==> src/rtl/hash_lookup_if.sv <==
// hash_lookup_if: request/response, hash-unit and table-RAM signals of the
// hash_lookup stage. slave = lookup stage view, master = surrounding view.
interface hash_lookup_if #(
  parameter int IDX_W = 8
);
  logic             req_valid_i;
  logic             req_ready_o;
  logic [63:0]      key_i;
  logic             hash_start_o;
  logic [63:0]      hash_key_o;
  logic             hash_ready_i;
  logic [31:0]      hash_val_i;
  logic             mem_rd_o;
  logic [IDX_W-1:0] mem_addr_o;
  logic [96:0]      mem_data_i;
  logic             resp_valid_o;
  logic             resp_ready_i;
  logic             resp_hit_o;
  logic [31:0]      resp_val_o;

  modport slave (
    input  req_valid_i, key_i, hash_ready_i, hash_val_i, mem_data_i, resp_ready_i,
    output req_ready_o, hash_start_o, hash_key_o, mem_rd_o, mem_addr_o,
           resp_valid_o, resp_hit_o, resp_val_o
  );

  modport master (
    output req_valid_i, key_i, hash_ready_i, hash_val_i, mem_data_i, resp_ready_i,
    input  req_ready_o, hash_start_o, hash_key_o, mem_rd_o, mem_addr_o,
           resp_valid_o, resp_hit_o, resp_val_o
  );
endinterface

==> src/rtl/hash_lookup.sv <==
// hash_lookup: exact-match lookup behind the byte-fold hash unit.
// Key -> hash -> bucket read from a synchronous table RAM -> key compare.
// Optional linear probing is enabled by defining HASH_LOOKUP_PROBE_EN.
// All strobes are registered from the next state so they line up with state_q
// and all clear together on reset.
module hash_lookup #(
  parameter int IDX_W     = 8,
  parameter int MAX_PROBE = 4
) (
  input  logic           clk,
  input  logic           rst,
  hash_lookup_if.slave   bus
);
  localparam logic [31:0] ZERO_WORD = 32'h0;

  typedef enum logic [2:0] {
    IDLE, HASH_START, HASH_WAIT, READ, MEM_WAIT, COMPARE, RESP
  } state_t;

  state_t           state_q, state_d;
  logic [63:0]      key_q, key_d;
  logic [IDX_W-1:0] idx_q, idx_d;
  logic [96:0]      entry_q, entry_d;
  logic             hit_q, hit_d;
  logic [31:0]      val_q, val_d;
  logic             req_ready_q, hash_start_q, mem_rd_q, resp_valid_q;
  logic             key_match;

`ifdef HASH_LOOKUP_PROBE_EN
  localparam int PW = $clog2(MAX_PROBE + 1);
  logic [PW-1:0] probe_q, probe_d;
`endif

  assign key_match = entry_q[96] && (entry_q[95:32] == key_q);

  // Next-state, datapath capture and probe decision
  always_comb begin
    state_d = state_q;
    key_d   = key_q;
    idx_d   = idx_q;
    entry_d = entry_q;
    hit_d   = hit_q;
    val_d   = val_q;
`ifdef HASH_LOOKUP_PROBE_EN
    probe_d = probe_q;
`endif
    case (state_q)
      IDLE: begin
        if (req_ready_q && bus.req_valid_i) begin
          key_d   = bus.key_i;
          state_d = HASH_START;
        end
      end
      HASH_START: state_d = HASH_WAIT;
      HASH_WAIT: begin
        if (bus.hash_ready_i) begin
          idx_d   = bus.hash_val_i[IDX_W-1:0];
`ifdef HASH_LOOKUP_PROBE_EN
          probe_d = '0;
`endif
          state_d = READ;
        end
      end
      READ: begin
`ifdef HASH_LOOKUP_PROBE_EN
        probe_d = probe_q + 1'b1;
`endif
        state_d = MEM_WAIT;
      end
      MEM_WAIT: begin
        // RAM output is only guaranteed this cycle; keep a copy for COMPARE
        entry_d = bus.mem_data_i;
        state_d = COMPARE;
      end
      COMPARE: begin
        hit_d   = key_match;
        val_d   = key_match ? entry_q[31:0] : ZERO_WORD;
        state_d = RESP;
`ifdef HASH_LOOKUP_PROBE_EN
        // Occupied bucket holding another key: try the next one (wraps)
        if (entry_q[96] && !key_match && (probe_q < PW'(MAX_PROBE))) begin
          hit_d   = hit_q;
          val_d   = val_q;
          idx_d   = idx_q + 1'b1;
          state_d = READ;
        end
`endif
      end
      RESP: if (bus.resp_ready_i) state_d = IDLE;
      default: state_d = IDLE;
    endcase
  end

  // State, datapath and registered strobes
  always_ff @(posedge clk) begin
    if (rst) begin
      state_q      <= IDLE;
      key_q        <= '0;
      idx_q        <= '0;
      entry_q      <= '0;
      hit_q        <= 1'b0;
      val_q        <= ZERO_WORD;
      req_ready_q  <= 1'b0;
      hash_start_q <= 1'b0;
      mem_rd_q     <= 1'b0;
      resp_valid_q <= 1'b0;
`ifdef HASH_LOOKUP_PROBE_EN
      probe_q      <= '0;
`endif
    end else begin
      state_q      <= state_d;
      key_q        <= key_d;
      idx_q        <= idx_d;
      entry_q      <= entry_d;
      hit_q        <= hit_d;
      val_q        <= val_d;
      req_ready_q  <= (state_d == IDLE);
      hash_start_q <= (state_d == HASH_START);
      mem_rd_q     <= (state_d == READ);
      resp_valid_q <= (state_d == RESP);
`ifdef HASH_LOOKUP_PROBE_EN
      probe_q      <= probe_d;
`endif
    end
  end

  assign bus.req_ready_o  = req_ready_q;
  assign bus.hash_start_o = hash_start_q;
  assign bus.hash_key_o   = key_q;
  assign bus.mem_rd_o     = mem_rd_q;
  assign bus.mem_addr_o   = idx_q;
  assign bus.resp_valid_o = resp_valid_q;
  assign bus.resp_hit_o   = hit_q;
  assign bus.resp_val_o   = val_q;
endmodule
==> src/flat_wrapper.sv <==
// flat-port wrapper written by rule: the top's interface ports become plain ports
module hash_lookup_flat 
#(
  parameter int IDX_W     = 8,
  parameter int MAX_PROBE = 4
)
  (clk, rst, bus_req_valid_i, bus_key_i, bus_hash_ready_i, bus_hash_val_i, bus_mem_data_i, bus_resp_ready_i, bus_req_ready_o, bus_hash_start_o, bus_hash_key_o, bus_mem_rd_o, bus_mem_addr_o, bus_resp_valid_o, bus_resp_hit_o, bus_resp_val_o);
  hash_lookup_if #(.IDX_W(IDX_W)) bus_i ();
  input  logic clk;
  input  logic rst;
  input wire logic [$bits(bus_i.req_valid_i)-1:0] bus_req_valid_i;
  input wire logic [$bits(bus_i.key_i)-1:0] bus_key_i;
  input wire logic [$bits(bus_i.hash_ready_i)-1:0] bus_hash_ready_i;
  input wire logic [$bits(bus_i.hash_val_i)-1:0] bus_hash_val_i;
  input wire logic [$bits(bus_i.mem_data_i)-1:0] bus_mem_data_i;
  input wire logic [$bits(bus_i.resp_ready_i)-1:0] bus_resp_ready_i;
  output wire logic [$bits(bus_i.req_ready_o)-1:0] bus_req_ready_o;
  output wire logic [$bits(bus_i.hash_start_o)-1:0] bus_hash_start_o;
  output wire logic [$bits(bus_i.hash_key_o)-1:0] bus_hash_key_o;
  output wire logic [$bits(bus_i.mem_rd_o)-1:0] bus_mem_rd_o;
  output wire logic [$bits(bus_i.mem_addr_o)-1:0] bus_mem_addr_o;
  output wire logic [$bits(bus_i.resp_valid_o)-1:0] bus_resp_valid_o;
  output wire logic [$bits(bus_i.resp_hit_o)-1:0] bus_resp_hit_o;
  output wire logic [$bits(bus_i.resp_val_o)-1:0] bus_resp_val_o;
  assign bus_i.req_valid_i = bus_req_valid_i;
  assign bus_i.key_i = bus_key_i;
  assign bus_i.hash_ready_i = bus_hash_ready_i;
  assign bus_i.hash_val_i = bus_hash_val_i;
  assign bus_i.mem_data_i = bus_mem_data_i;
  assign bus_i.resp_ready_i = bus_resp_ready_i;
  assign bus_req_ready_o = bus_i.req_ready_o;
  assign bus_hash_start_o = bus_i.hash_start_o;
  assign bus_hash_key_o = bus_i.hash_key_o;
  assign bus_mem_rd_o = bus_i.mem_rd_o;
  assign bus_mem_addr_o = bus_i.mem_addr_o;
  assign bus_resp_valid_o = bus_i.resp_valid_o;
  assign bus_resp_hit_o = bus_i.resp_hit_o;
  assign bus_resp_val_o = bus_i.resp_val_o;
  hash_lookup #(.IDX_W(IDX_W), .MAX_PROBE(MAX_PROBE)) u_core (.clk(clk), .rst(rst), .bus(bus_i));
endmodule
==> config.mk <==
export PLATFORM = asap7
export DESIGN_NAME = hash_lookup_flat
export DESIGN_NICKNAME = d
export VERILOG_FILES = /design/src/rtl/hash_lookup_if.sv /design/src/rtl/hash_lookup.sv /design/src/flat_wrapper.sv
export SDC_FILE = /design/constraint.sdc
export NUM_CORES = 1
export LEC_CHECK = 0
export BUFFER_PORTS_ARGS = -buffer_cell BUFx2_ASAP7_75t_R
export CAP_MARGIN = 20
export CORE_UTILIZATION = 30
export CORNER = WC
export CTS_CLUSTER_DIAMETER = 5
export CTS_CLUSTER_SIZE = 30
export DETAILED_ROUTE_END_ITERATION = 7
export HOLD_SLACK_MARGIN = 5.0
export PLACE_DENSITY = 0.6
export SYNTH_ARGS = -nofsm -noshare
export SYNTH_HDL_FRONTEND = slang
export SYNTH_SLANG_ARGS = --single-unit
==> constraint.sdc <==
# times in ps, capacitances in fF
create_clock -name clk -period 540 [get_ports clk]
set_input_delay 81 -clock clk [delete_from_list [all_inputs] [get_ports clk]]
set_output_delay 81 -clock clk [all_outputs]
set_load 0.5 [all_outputs]
== Word level (Yosys, flattened, before mapping) ==
Cells that the tools add are included.
Storage, ports and cells
  flip-flop bits (word level): 209
  word-level logic and storage cells: 31
Cells by class
  equal/unequal tests: 10
  mux-type cells: 5
  reduce and logical (&&, ||, !) cells: 6
Operators by type and width (number)
  64-bit equality test: 1
  32-bit two-way mux: 1
  3-bit case mux with 7 select lines: 1
  3-bit equality test (second input constant): 4
  3-bit by 2-bit equality test with 1-bit output (second input constant): 3
  3-bit two-way mux: 3
  3-bit by 1-bit equality test with 1-bit output (second input constant): 2
  3-bit zero test: 2
  2-bit AND reduction: 2
  1-bit logical AND: 2

== Logic depth before layout (Yosys ltp) ==
Gate-level depths: netlist of run 1.
  depth after elaboration: 4
  gate-level depth with buffers: 8

== Worst setup path after synthesis of run 1 ==
No wires, ideal clock.
  path type: reg2reg
  start: reg u_core.key_q[53], in the netlist u_core.bus.hash_key_o[53]
  end: reg u_core.val_q[10], in the netlist u_core.bus.resp_val_o[10]
  library setup time: 29.8 ps
  data arrival time: 436.8 ps
  required time: 510.2 ps
  setup slack: 73.4 ps
  cell stages (with the launch flop): 8
  period minus slack after synthesis: 466.6 ps
  path through: DFFHQNx1 -> XOR2x1 -> OR4x1 -> OR5x1 -> OR4x1 -> NOR2x2 -> BUFx6f -> AO33x2
On the way
  longest elaborated chain between the ends: 3
Ends and longest elaborated chain
  start, declared: RTL line hash_lookup.sv:21  | logic [63:0] key_q, key_d;
  start signal, assigned: RTL line hash_lookup.sv:112  | key_q <= key_d;
  64-bit equality test: RTL line hash_lookup.sv:34  | assign key_match = entry_q[96] && (entry_q[95:32] == key_q);
  1-bit logical AND: RTL line hash_lookup.sv:34
  32-bit two-way mux: RTL line hash_lookup.sv:77  | val_d = key_match ? entry_q[31:0] : ZERO_WORD;
  end signal, assigned: RTL line hash_lookup.sv:116  | val_q <= val_d;
  end, declared: RTL line hash_lookup.sv:25  | logic [31:0] val_q, val_d;
No other way between the ends.
A chain may end at the register's enable or synchronous reset.

== Final worst setup path of run 1 ==
  start: reg u_core.key_q[9], in the netlist u_core.bus.hash_key_o[9]
  end: reg u_core.val_q[7], in the netlist u_core.bus.resp_val_o[7]
The elaborated chain is that of the path after synthesis.

==> results of run 1 <==
-- per-stage QoR --
stage	instance area, um2	setup WS (ps)	hold slack, ps	std cells
floorplan	141	73.4	103	1092
global placement	151	36.0	106	1315
detailed placement	151	28.8	107	1315
CTS	179	23.2	5.10	1544
global route	180	11.6	19.9	1549
finish	180	17.9	27.6	1549
-- cell type report --
cell class              instances  area [um2]  share of cell area [%]
repair buffers                476        35.5                    19.8
multi-input cells             510        56.3                    31.3
clock inverters                12        1.41                   0.788
clock buffers                  52        15.0                    8.35
flip-flops and latches        209        60.9                    34.0
inverters                     130        5.76                    3.21
well taps                     160        4.67                    2.60
-- what timing repair did --
action,4_1_cts,5_1_grt
hold buffers,165,5
endpoints found under the hold margin,165,5
setup buffers,0,0
-- sequential cells by signal, indices dropped and copies added (netlist names) --
name and count:
u_core.entry_q 97, u_core.bus.hash_start_o 1, u_core.bus.resp_valid_o 1, u_core.bus.resp_hit_o 1, u_core.bus.req_ready_o 1, u_core.bus.mem_rd_o 1
u_core.bus.mem_addr_o 8, u_core.bus.hash_key_o 64, u_core.state_q 3, u_core.bus.resp_val_o 32
-- metal layers --
metal  global-route usage, %  wire length (um)
M4                      4.25               462
M2                      18.1              1500
M3                      15.2              1720
M6                         0                 0
M7                         0                 0
M5                      2.39               182
-- final timing paths --
check	from	cells past startpoint	endpoint	slack, ps
min	bus_resp_ready_i	4	u_core.state_q[1]$_SDFF_PP0_	28
max	u_core.bus.hash_key_o[9]$_SDFFE_PP0P_	7	u_core.bus.resp_val_o[7]$_SDFFE_PP0P_	18
min reg2reg	u_core.bus.resp_val_o[30]$_SDFFE_PP0P_	2	u_core.bus.resp_val_o[30]$_SDFFE_PP0P_	107
max reg2reg	u_core.bus.hash_key_o[9]$_SDFFE_PP0P_	7	u_core.bus.resp_val_o[7]$_SDFFE_PP0P_	18
-- cell usage in the layout (no fill, tap or decap), types with 3 or more instances in the layout --
cell type,count
OA21x2,3
OR4x2,5
OA211x2,169
AND3x1,3
BUFx3,4
NAND2x1,172
OR3x1,4
OAI22x1,13
BUFx16f,34
XNOR2x1,4
BUFx2,463
BUFx4f,4
NOR2x1,39
INVx1,127
BUFx5,3
OR4x1,6
BUFx8,5
XNOR2x2,16
BUFx6f,8
AO21x1,3
INVx5,3
INVx6,3
AO33x2,32
AO22x1,18
INVx3,4
XOR2x2,6
DFFHQNx1,209
BUFx24,5
-- kinds of logic (layout without fill, tap and decap cells) --
group           Yosys count  in the layout
flops                   209            209
simple gates            238            238
xor+xnor                 27             27
compound gates          245            245
buf+inv                 373            670
-- power by group --
group / internal, W / total [W] / switching (W)
Clock: 0.000468 / 0.000668 / 0.000199
Sequential: 0.000395 / 0.000413 / 0.0000171
Combinational: 0.0000905 / 0.000161 / 0.0000690
Total: 0.000954 / 0.00124 / 0.000285
-- worst register-to-register path: stages (launching register included) --
cell      delay [ps]
DFFHQNx1          92
XOR2x2            59
OR4x1             63
OR5x1             79
OR4x1             65
NOR2x2            20
BUFx6f            44
AO33x2            72
==> impl_metrics.csv, run 1 <==
group,metric,value,unit
global_route,grt_pass1_wl,5.62,mm
drt,via_per_inst,6.85,
sta,min_period,522,ps
sta,fmax,1920,MHz
placed_design,numPortBuffers,282,
yosys,synthFlopType,"DFFHQNx1",
sta,rsz0062_at_grt,"false",
global_route,overflow,0,
pwr,power.total,0.00124,W
critical_path,cp.required,638,ps
global_route,grt_max_degree,65,
final_layout,drive_above_1_share,56.2,%
critical_path,crit_path_top_delay_cell,"DFFHQNx1",
clock_network,cts_buffer_depth,3,
sta,hold_viol_final,0,
floorplanning,die_area,561,um2
drt,vias,10600,
floorplanning,initial_core_util,30.2,%
drt,wirelength,3.86,mm
sta,setup_tns,0,ps
min_path,min_path_type,"in2reg",
yosys,synth_async_sr_flop_share,0,%
yosys,synth_top_cell_area_share,43.2,%
floorplanning,die_x,23.7,um
yosys,synth_most_common_cell,"BUFx2",
final_layout,area_growth,27.2,%
yosys,synth_nets,1290,
pwr,peakVddDrop,4.44,mV
floorplanning,die_h,23.7,um
clock_network,cts_resized,0,
drt,avgRoutedWirePerCell,2.49,um
yosys,ys_top_cells_by_count,"BUFx2 (237), DFFHQNx1 (209), NAND2x1 (172), OA211x2 (169), INVx1 (128)",
drt,drc,0,
drt,drtAntennaViolNets,0,
sta,finalClockSkew,12.4,ps
floorplanning,core_area,468,um2
floorplanning,io_pins,307,
drt,first_pass_iters,4,
sta,tightest_slew,240,ps
yosys,yosys.area_share.simple,15.3,%
global_route,grt_usage,8.10,%
yosys,synth_fa_ha_area_share,0,%
critical_path,endpoint_kind,"flop",
yosys,ys_ff_latch,209,
sta,slew_headroom,25.2,%
global_route,first_global_vias,9839,
critical_path,critPathTopFamily,"simple AND/OR/NAND/NOR gates",
yosys,synth.cell_area,141,um2
placed_design,gp_congestion,0.579,
pwr,power_density,6920,nW/um2
yosys,synthCells,1092,
final_layout,layout.nets,1562,
final_layout,num-fill-cells,2219,
sta,finalCritPeriodShare,96.7,%
yosys,synthXorXnorAreaFrac,3.12,%
clock_network,cts_made_buffers,37,
yosys,synth-compound-area-share,21.4,%
clock_network,cts_tree,"built",
clock_network,root_buffer,"BUFx8",
sta,slew_viol_final,0,
yosys,yosysWarnings,1,
critical_path,worst-setup-path-type,"reg2reg",
drt,drt_iter0_markers,257,
clock_network,clkTransAtPathRegs,15,ps
critical_path,worstPathCellList,"XOR2x2, OR4x1, OR5x1, OR4x1, NOR2x2, BUFx6f, AO33x2",
final_layout,antenna_cells,0,
flow_run,cap_violations,0,
yosys,yosys.cell_types.count,32,
floorplanning,core.rowCount,80,
sta,finalSetupViolCount,0,
critical_path,path_max_fanout,33,
critical_path,max_stage_delay,92,ps
critical_path,cp_common_cell,"OR4x1",
yosys,synth_top_cell_by_area,"DFFHQNx1",
yosys,synth_comb_area_leader,"compound AO/OA/AOI/OAI gates",
yosys,synth.avg_cell_area,0.129,um2
critical_path,cp_data_arrival_time,620,ps
outcome,status,"finished, final reports clean",
clock_network,clock_sinks,209,
yosys,synth.area.top_cells,"DFFHQNx1 (43%), OA211x2 (14%), BUFx2 (12%)",
critical_path,critPathLaunchType,"flop",
clock_network,clk_latency,129,ps
placed_design,dpl.hpwl,2.83,mm
pwr,p_leak,2530,nW
clock_network,htreeDepth,2,
final_layout,final_core_util,38.4,%
yosys,seq_area_frac_synth,43.2,%
critical_path,path_buf_inv,1,
Note: power is estimated with default switching activity, not from simulation.
==> run 2: changes to the inputs <==
Settings changed: GPL_TIMING_DRIVEN set to 0.
==> run 2 against run 1 <==
- die area stayed put
- core utilization is 0.96 points higher
- register-to-register slack is essentially flat
- total power rose by 1.2%
- critical path type unchanged
- largest cell class unchanged
==> impl_metrics.csv, run 2 (synthesis gave the netlist of run 1 again) <==
group,metric,value,unit
placed_design,pre_cts_slack,-2.04,ps
floorplanning,core_area,468,um2
final_layout,antenna_cells,0,
sta,finalClockSkew,13.4,ps
clock_network,cts_buffer_depth,3,
global_route,top_usage_layer,"M2",
final_layout,final_core_util,39.3,%
clock_network,clk_latency,132,ps
clock_network,htreeDepth,2,
critical_path,cp_num_cells,7,
sta,min_period,523,ps
floorplanning,initial_core_util,30.2,%
global_route,overflow,0,
pwr,switching_share,23.9,%
sta,finalCritPeriodShare,96.8,%
critical_path,crit_path_top_delay_cell,"DFFHQNx1",
clock_network,clock_sinks,209,
global_route,grt_max_degree,11,
global_route,first_global_vias,10100,
placed_design,numPortBuffers,282,
critical_path,cp_data_arrival_time,623,ps
floorplanning,io_pins,307,
final_layout,fin_area,184,um2
global_route,grt_pass1_wl,6.14,mm
final_layout,drive_above_1_share,58.0,%
critical_path,cp_common_cell,"OR4x1",
placed_design,place_area,166,um2
flow_run,cap_violations,0,
clock_network,cts_tree,"built",
final_layout,regMostFlops,"u_core.entry_q",
sta,finalSetupViolCount,0,
critical_path,endpoint_kind,"flop",
drt,avgRoutedWirePerCell,2.70,um
sta,slew_headroom,67.2,%
min_path,whs_path_depth,4,
clock_network,cts_made_buffers,38,
drt,vias,10900,
sta,rsz0062_at_grt,"false",
final_layout,layout_commonest_cell,"BUFx2",
drt,via_per_inst,6.79,
sta,setup_ws,17.1,ps
pwr,pwr-share-clk,53.9,%
final_layout,area_growth,30.4,%
critical_path,max_stage_delay,101,ps
global_route,use_m4,4.74,%
pwr,p_leak,2780,nW
floorplanning,core.rowCount,80,
pwr,internal_power,0.000954,W
pwr,p_switching,0.000300,W
drt,drtAntennaViolNets,0,
floorplanning,die_area,561,um2
critical_path,worst-setup-path-type,"reg2reg",
critical_path,worstPathCellList,"XOR2x1, OR4x1, OR5x1, OR4x1, NOR2x2, BUFx6f, AO33x2",
pwr,power.total,0.00126,W
drt,first_pass_iters,4,
critical_path,critPathTopFamily,"simple AND/OR/NAND/NOR gates",
pwr,pwr-share-comb,13.1,%
critical_path,cp.required,640,ps
global_route,m2_usage,19.8,%
sta,hold_viol_final,0,
clock_network,clkTransAtPathRegs,15,ps
clock_network,root_buffer,"BUFx8",
pwr,power_density,6830,nW/um2
global_route,grt_usage,9.12,%
sta,setup_tns,0,ps
pwr,p_seq_share,33.0,%
drt,drc,0,
final_layout,layout.nets,1617,
sta,tightest_slew,105,ps
placed_design,dpl.hpwl,3.37,mm
sta,fmax,1910,MHz
final_layout,largest_register_ff_count,97,
final_layout,final_cell_mix,"BUFx2 (526), DFFHQNx1 (209), NAND2x1 (172), OA211x2 (169), INVx1 (128)",
critical_path,critPathLaunchType,"flop",
outcome,status,"finished, final reports clean",
critical_path,path_max_fanout,10,
sta,slew_viol_final,0,
critical_path,r2r_cells,7,
critical_path,path_buf_inv,1,
drt,wirelength,4.33,mm
floorplanning,die_h,23.7,um
min_path,min_path_type,"in2reg",
pwr,peakVddDrop,4.15,mV
floorplanning,die_x,23.7,um
placed_design,gp_congestion,0.588,
global_route,grt_use_m3,17.3,%
drt,drt_iter0_markers,223,
## run 2: cell count changes in the layout (fill, tap and decap cells not counted), moves of 2 or more
| cell | before | now |
|---|---|---|
| BUFx3 | 4 | 0 |
| BUFx5 | 3 | 0 |
| CKINVDCx5p33 | 1 | 3 |
| BUFx24 | 5 | 3 |
| BUFx6f | 8 | 6 |
| BUFx10 | 2 | 7 |
| BUFx2 | 463 | 526 |
## run 2: timing repair
item / 4_1_cts / 5_1_grt
pin swaps: 0 / 1
endpoints found under the hold margin: 1 / 0
gates cloned: 0 / 0
setup buffers: 1 / 3
hold buffers: 1 / 0
resized for setup: 0 / 1
setup endpoints to repair: 30 / 30
## run 2: layout make-up
cell class	instances	area, um2
inverters	130	5.72
clock buffers	54	14.8
flip-flops and latches	209	60.9
clock inverters	15	2.51
repair buffers	287	20.9
well taps	160	4.67
plain buffers	243	18.2
multi-input cells	510	56.3
fillers	2322	284
## run 2: routing by layer
layer | part of all wire (%) | vias to the layer above | wire length (um)
M7 | 0 | - | 0
M2 | 38 | 5779 | 1650
M6 | 0 | 0 | 0
M5 | 4.8 | 0 | 210
M3 | 44 | 765 | 1930
M4 | 13 | 191 | 544
M1 | - | 4177 | -
## run 2: worst register-to-register path: stages, from the launching register on
cell and delay [ps]:
DFFHQNx1 101, XOR2x1 51, OR4x1 63, OR5x1 81, OR4x1 67, NOR2x2 40
BUFx6f 46, AO33x2 45
## run 2: metrics by stage
step           cells  hold WS, ps
2_1_floorplan   1092          103
3_3_place_gp    1534          106
3_5_place_dp    1534          107
4_1_cts         1605         19.7
5_1_grt         1608         18.9
6_report        1608         25.6
## run 2: path summary, 6_finish.rpt
path,startpoint,slack (ps),end
max,u_core.bus.hash_key_o[53]$_SDFFE_PP0P_,17,u_core.bus.resp_val_o[30]$_SDFFE_PP0P_
min,bus_resp_ready_i,26,u_core.state_q[1]$_SDFF_PP0_
max reg2reg,u_core.bus.hash_key_o[53]$_SDFFE_PP0P_,17,u_core.bus.resp_val_o[30]$_SDFFE_PP0P_
min reg2reg,u_core.bus.resp_val_o[17]$_SDFFE_PP0P_,106,u_core.bus.resp_val_o[17]$_SDFFE_PP0P_
## run 2: power by group through the flow
stage / Combinational (W) / Clock (W) / Sequential [W]
finish: 0.000165 / 0.000678 / 0.000414
global route: 0.000174 / 0.000701 / 0.000415
CTS: 0.000166 / 0.000684 / 0.000415
detailed placement: 0.000164 / 0 / 0.000424
global placement: 0.000164 / 0 / 0.000424
floorplan: 0.000111 / 0 / 0.000419
==> run 3: changes to the inputs <==
Settings changed: CORE_ASPECT_RATIO set to 1.1.
==> run 3 against run 2 <==
- final cell count is essentially flat
- critical path type unchanged
- global-route usage is essentially flat
- non-clock buffer count shrank 3
- combinational power is essentially flat
- clock-buffer cell count shrank 1
- worst setup slack lost 8.4 ps
- sequential share of layout area is essentially flat
- sequential cell count is the same
- critical path depth is the same
- die area is essentially flat
- routed wire length shrank 0.32%
- clock skew shrank 0.84 ps
==> impl_metrics.csv, run 3 (synthesis gave the netlist of run 1 again) <==
group,metric,value,unit
final_layout,final_core_util,39.8,%
final_layout,area_growth,30.5,%
sta,tightest_slew,104,ps
floorplanning,core.rowCount,83,
critical_path,cp.required,640,ps
placed_design,dpl.hpwl,3.36,mm
global_route,overflow,0,
sta,finalCritPeriodShare,98.4,%
placed_design,pre_cts_slack,-9.65,ps
clock_network,clkTransAtPathRegs,16,ps
sta,fmax,1880,MHz
sta,finalSetupViolCount,0,
drt,wirelength,4.32,mm
clock_network,cts_made_buffers,37,
placed_design,dp_cells,1540,
clock_network,clk_latency,130,ps
pwr,peakVddDrop,4.26,mV
critical_path,endpoint_kind,"flop",
pwr,p_leak,2780,nW
placed_design,gp_congestion,0.588,
clock_network,htreeDepth,2,
drt,via_per_inst,6.73,
critical_path,worst-setup-path-type,"reg2reg",
floorplanning,die_x,22.7,um
drt,drc,0,
final_layout,fin_area,184,um2
clock_network,root_buffer,"BUFx8",
sta,slew_headroom,67.5,%
sta,setup_ws,8.68,ps
placed_design,place_area,166,um2
sta,rsz0062_at_grt,"true",
critical_path,cp_common_cell,"OR4x1",
floorplanning,io_pins,307,
pwr,power_density,6860,nW/um2
global_route,grt_pass1_wl,6.16,mm
final_layout,antenna_cells,0,
final_layout,regMostFlops,"u_core.entry_q",
sta,hold_viol_final,0,
clock_network,cts_tree,"built",
drt,avgRoutedWirePerCell,2.68,um
floorplanning,die_area,561,um2
floorplanning,core_area,462,um2
sta,finalClockSkew,12.5,ps
floorplanning,initial_core_util,30.5,%
final_layout,final_cell_mix,"BUFx2 (523), DFFHQNx1 (209), NAND2x1 (172), OA211x2 (169), INVx1 (128)",
critical_path,critPathLaunchType,"flop",
critical_path,path_max_fanout,10,
drt,drtAntennaViolNets,0,
drt,vias,10800,
critical_path,cp_data_arrival_time,632,ps
critical_path,worstPathCellList,"XOR2x2, OR4x1, OR5x1, OR4x1, NOR2x2, BUFx6f, AO33x2",
clock_network,cts_buffer_depth,3,
sta,slew_viol_final,0,
critical_path,crit_path_top_delay_cell,"DFFHQNx1",
final_layout,largest_register_ff_count,97,
outcome,status,"finished, final reports clean",
final_layout,layout_commonest_cell,"BUFx2",
drt,drt_iter0_markers,251,
global_route,grt_usage,9.16,%
clock_network,clock_sinks,209,
placed_design,numPortBuffers,282,
min_path,min_path_type,"in2reg",
final_layout,layout.nets,1613,
global_route,grt_max_degree,13,
flow_run,cap_violations,0,
drt,first_pass_iters,4,
sta,min_period,531,ps
final_layout,final_cells,1609,
final_layout,drive_above_1_share,57.9,%
floorplanning,die_h,24.7,um
critical_path,max_stage_delay,98,ps
global_route,first_global_vias,10200,
## run 3: cell count changes in the layout (fill, tap and decap cells not counted)
cell / before / now
INVx5: 3 / 1
CKINVDCx6p67: 0 / 1
BUFx16f: 33 / 34
CKINVDCx11: 1 / 0
INVx3: 3 / 4
BUFx10: 7 / 3
BUFx2: 526 / 523
INVx6: 3 / 4
INVx8: 2 / 1
BUFx24: 3 / 5
## run 3: area by class of cell
type	instances	area (um2)
well taps	166	4.84
plain buffers	243	18.2
clock buffers	53	15.2
inverters	130	5.72
repair buffers	284	20.7
clock inverters	14	2.32
multi-input cells	510	56.3
fillers	2337	278
flip-flops and latches	209	60.9
## run 3: path summary, 6_finish.rpt
kind	from	depth (start not counted)	endpoint	slack, ps
max	u_core.bus.hash_key_o[9]$_SDFFE_PP0P_	7	u_core.bus.resp_val_o[3]$_SDFFE_PP0P_	9
min	bus_key_i[45]	3	u_core.bus.hash_key_o[45]$_SDFFE_PP0P_	30
max reg2reg	u_core.bus.hash_key_o[9]$_SDFFE_PP0P_	7	u_core.bus.resp_val_o[3]$_SDFFE_PP0P_	9
min reg2reg	u_core.bus.resp_val_o[27]$_SDFFE_PP0P_	2	u_core.bus.resp_val_o[27]$_SDFFE_PP0P_	107
## run 3: critical path, delay by kind of cell, from the launching register on
kind                   cells  cell delay, ps
AO/OA/AOI/OAI              1              45
XOR/XNOR                   1              62
buffers and inverters      1              44
flip-flops                 1              98
AND/OR/NAND/NOR            4             247
## run 3: report_power, final
part	internal (W)	total [W]	switching, W
combinational	0.0000927	0.000164	0.0000691
sequential	0.000395	0.000414	0.0000186
clock	0.000477	0.000686	0.000208
total	0.000965	0.00126	0.000296
## run 3: repair_timing
item,CTS,global route
pin swaps,2,2
gates resized for setup,0,1
hold buffers,1,0
endpoints found under the setup margin,30,30
gates cloned,0,0
setup buffers,0,1
endpoints found under the hold margin,1,0
## run 3: routing by layer
metal	up-vias	global-route usage [%]	wire length [um]
M7	-	0	0
M6	0	0	0
M5	0	3.50	240
M4	172	4.18	492
M3	688	17.3	1930
M2	5796	20.1	1660
M1	4169	-	-
## run 3: metrics by stage
step / setup TNS (ps) / total power, W / hold slack [ps]
after global placement: -159 / 0.000588 / 106
after detailed placement: -235 / 0.000588 / 107
final: 0 / 0.00126 / 29.8
after CTS: 0 / 0.00127 / 25.0
after global routing: -62.5 / 0.00130 / 21.6
after floorplan: 0 / 0.000530 / 103
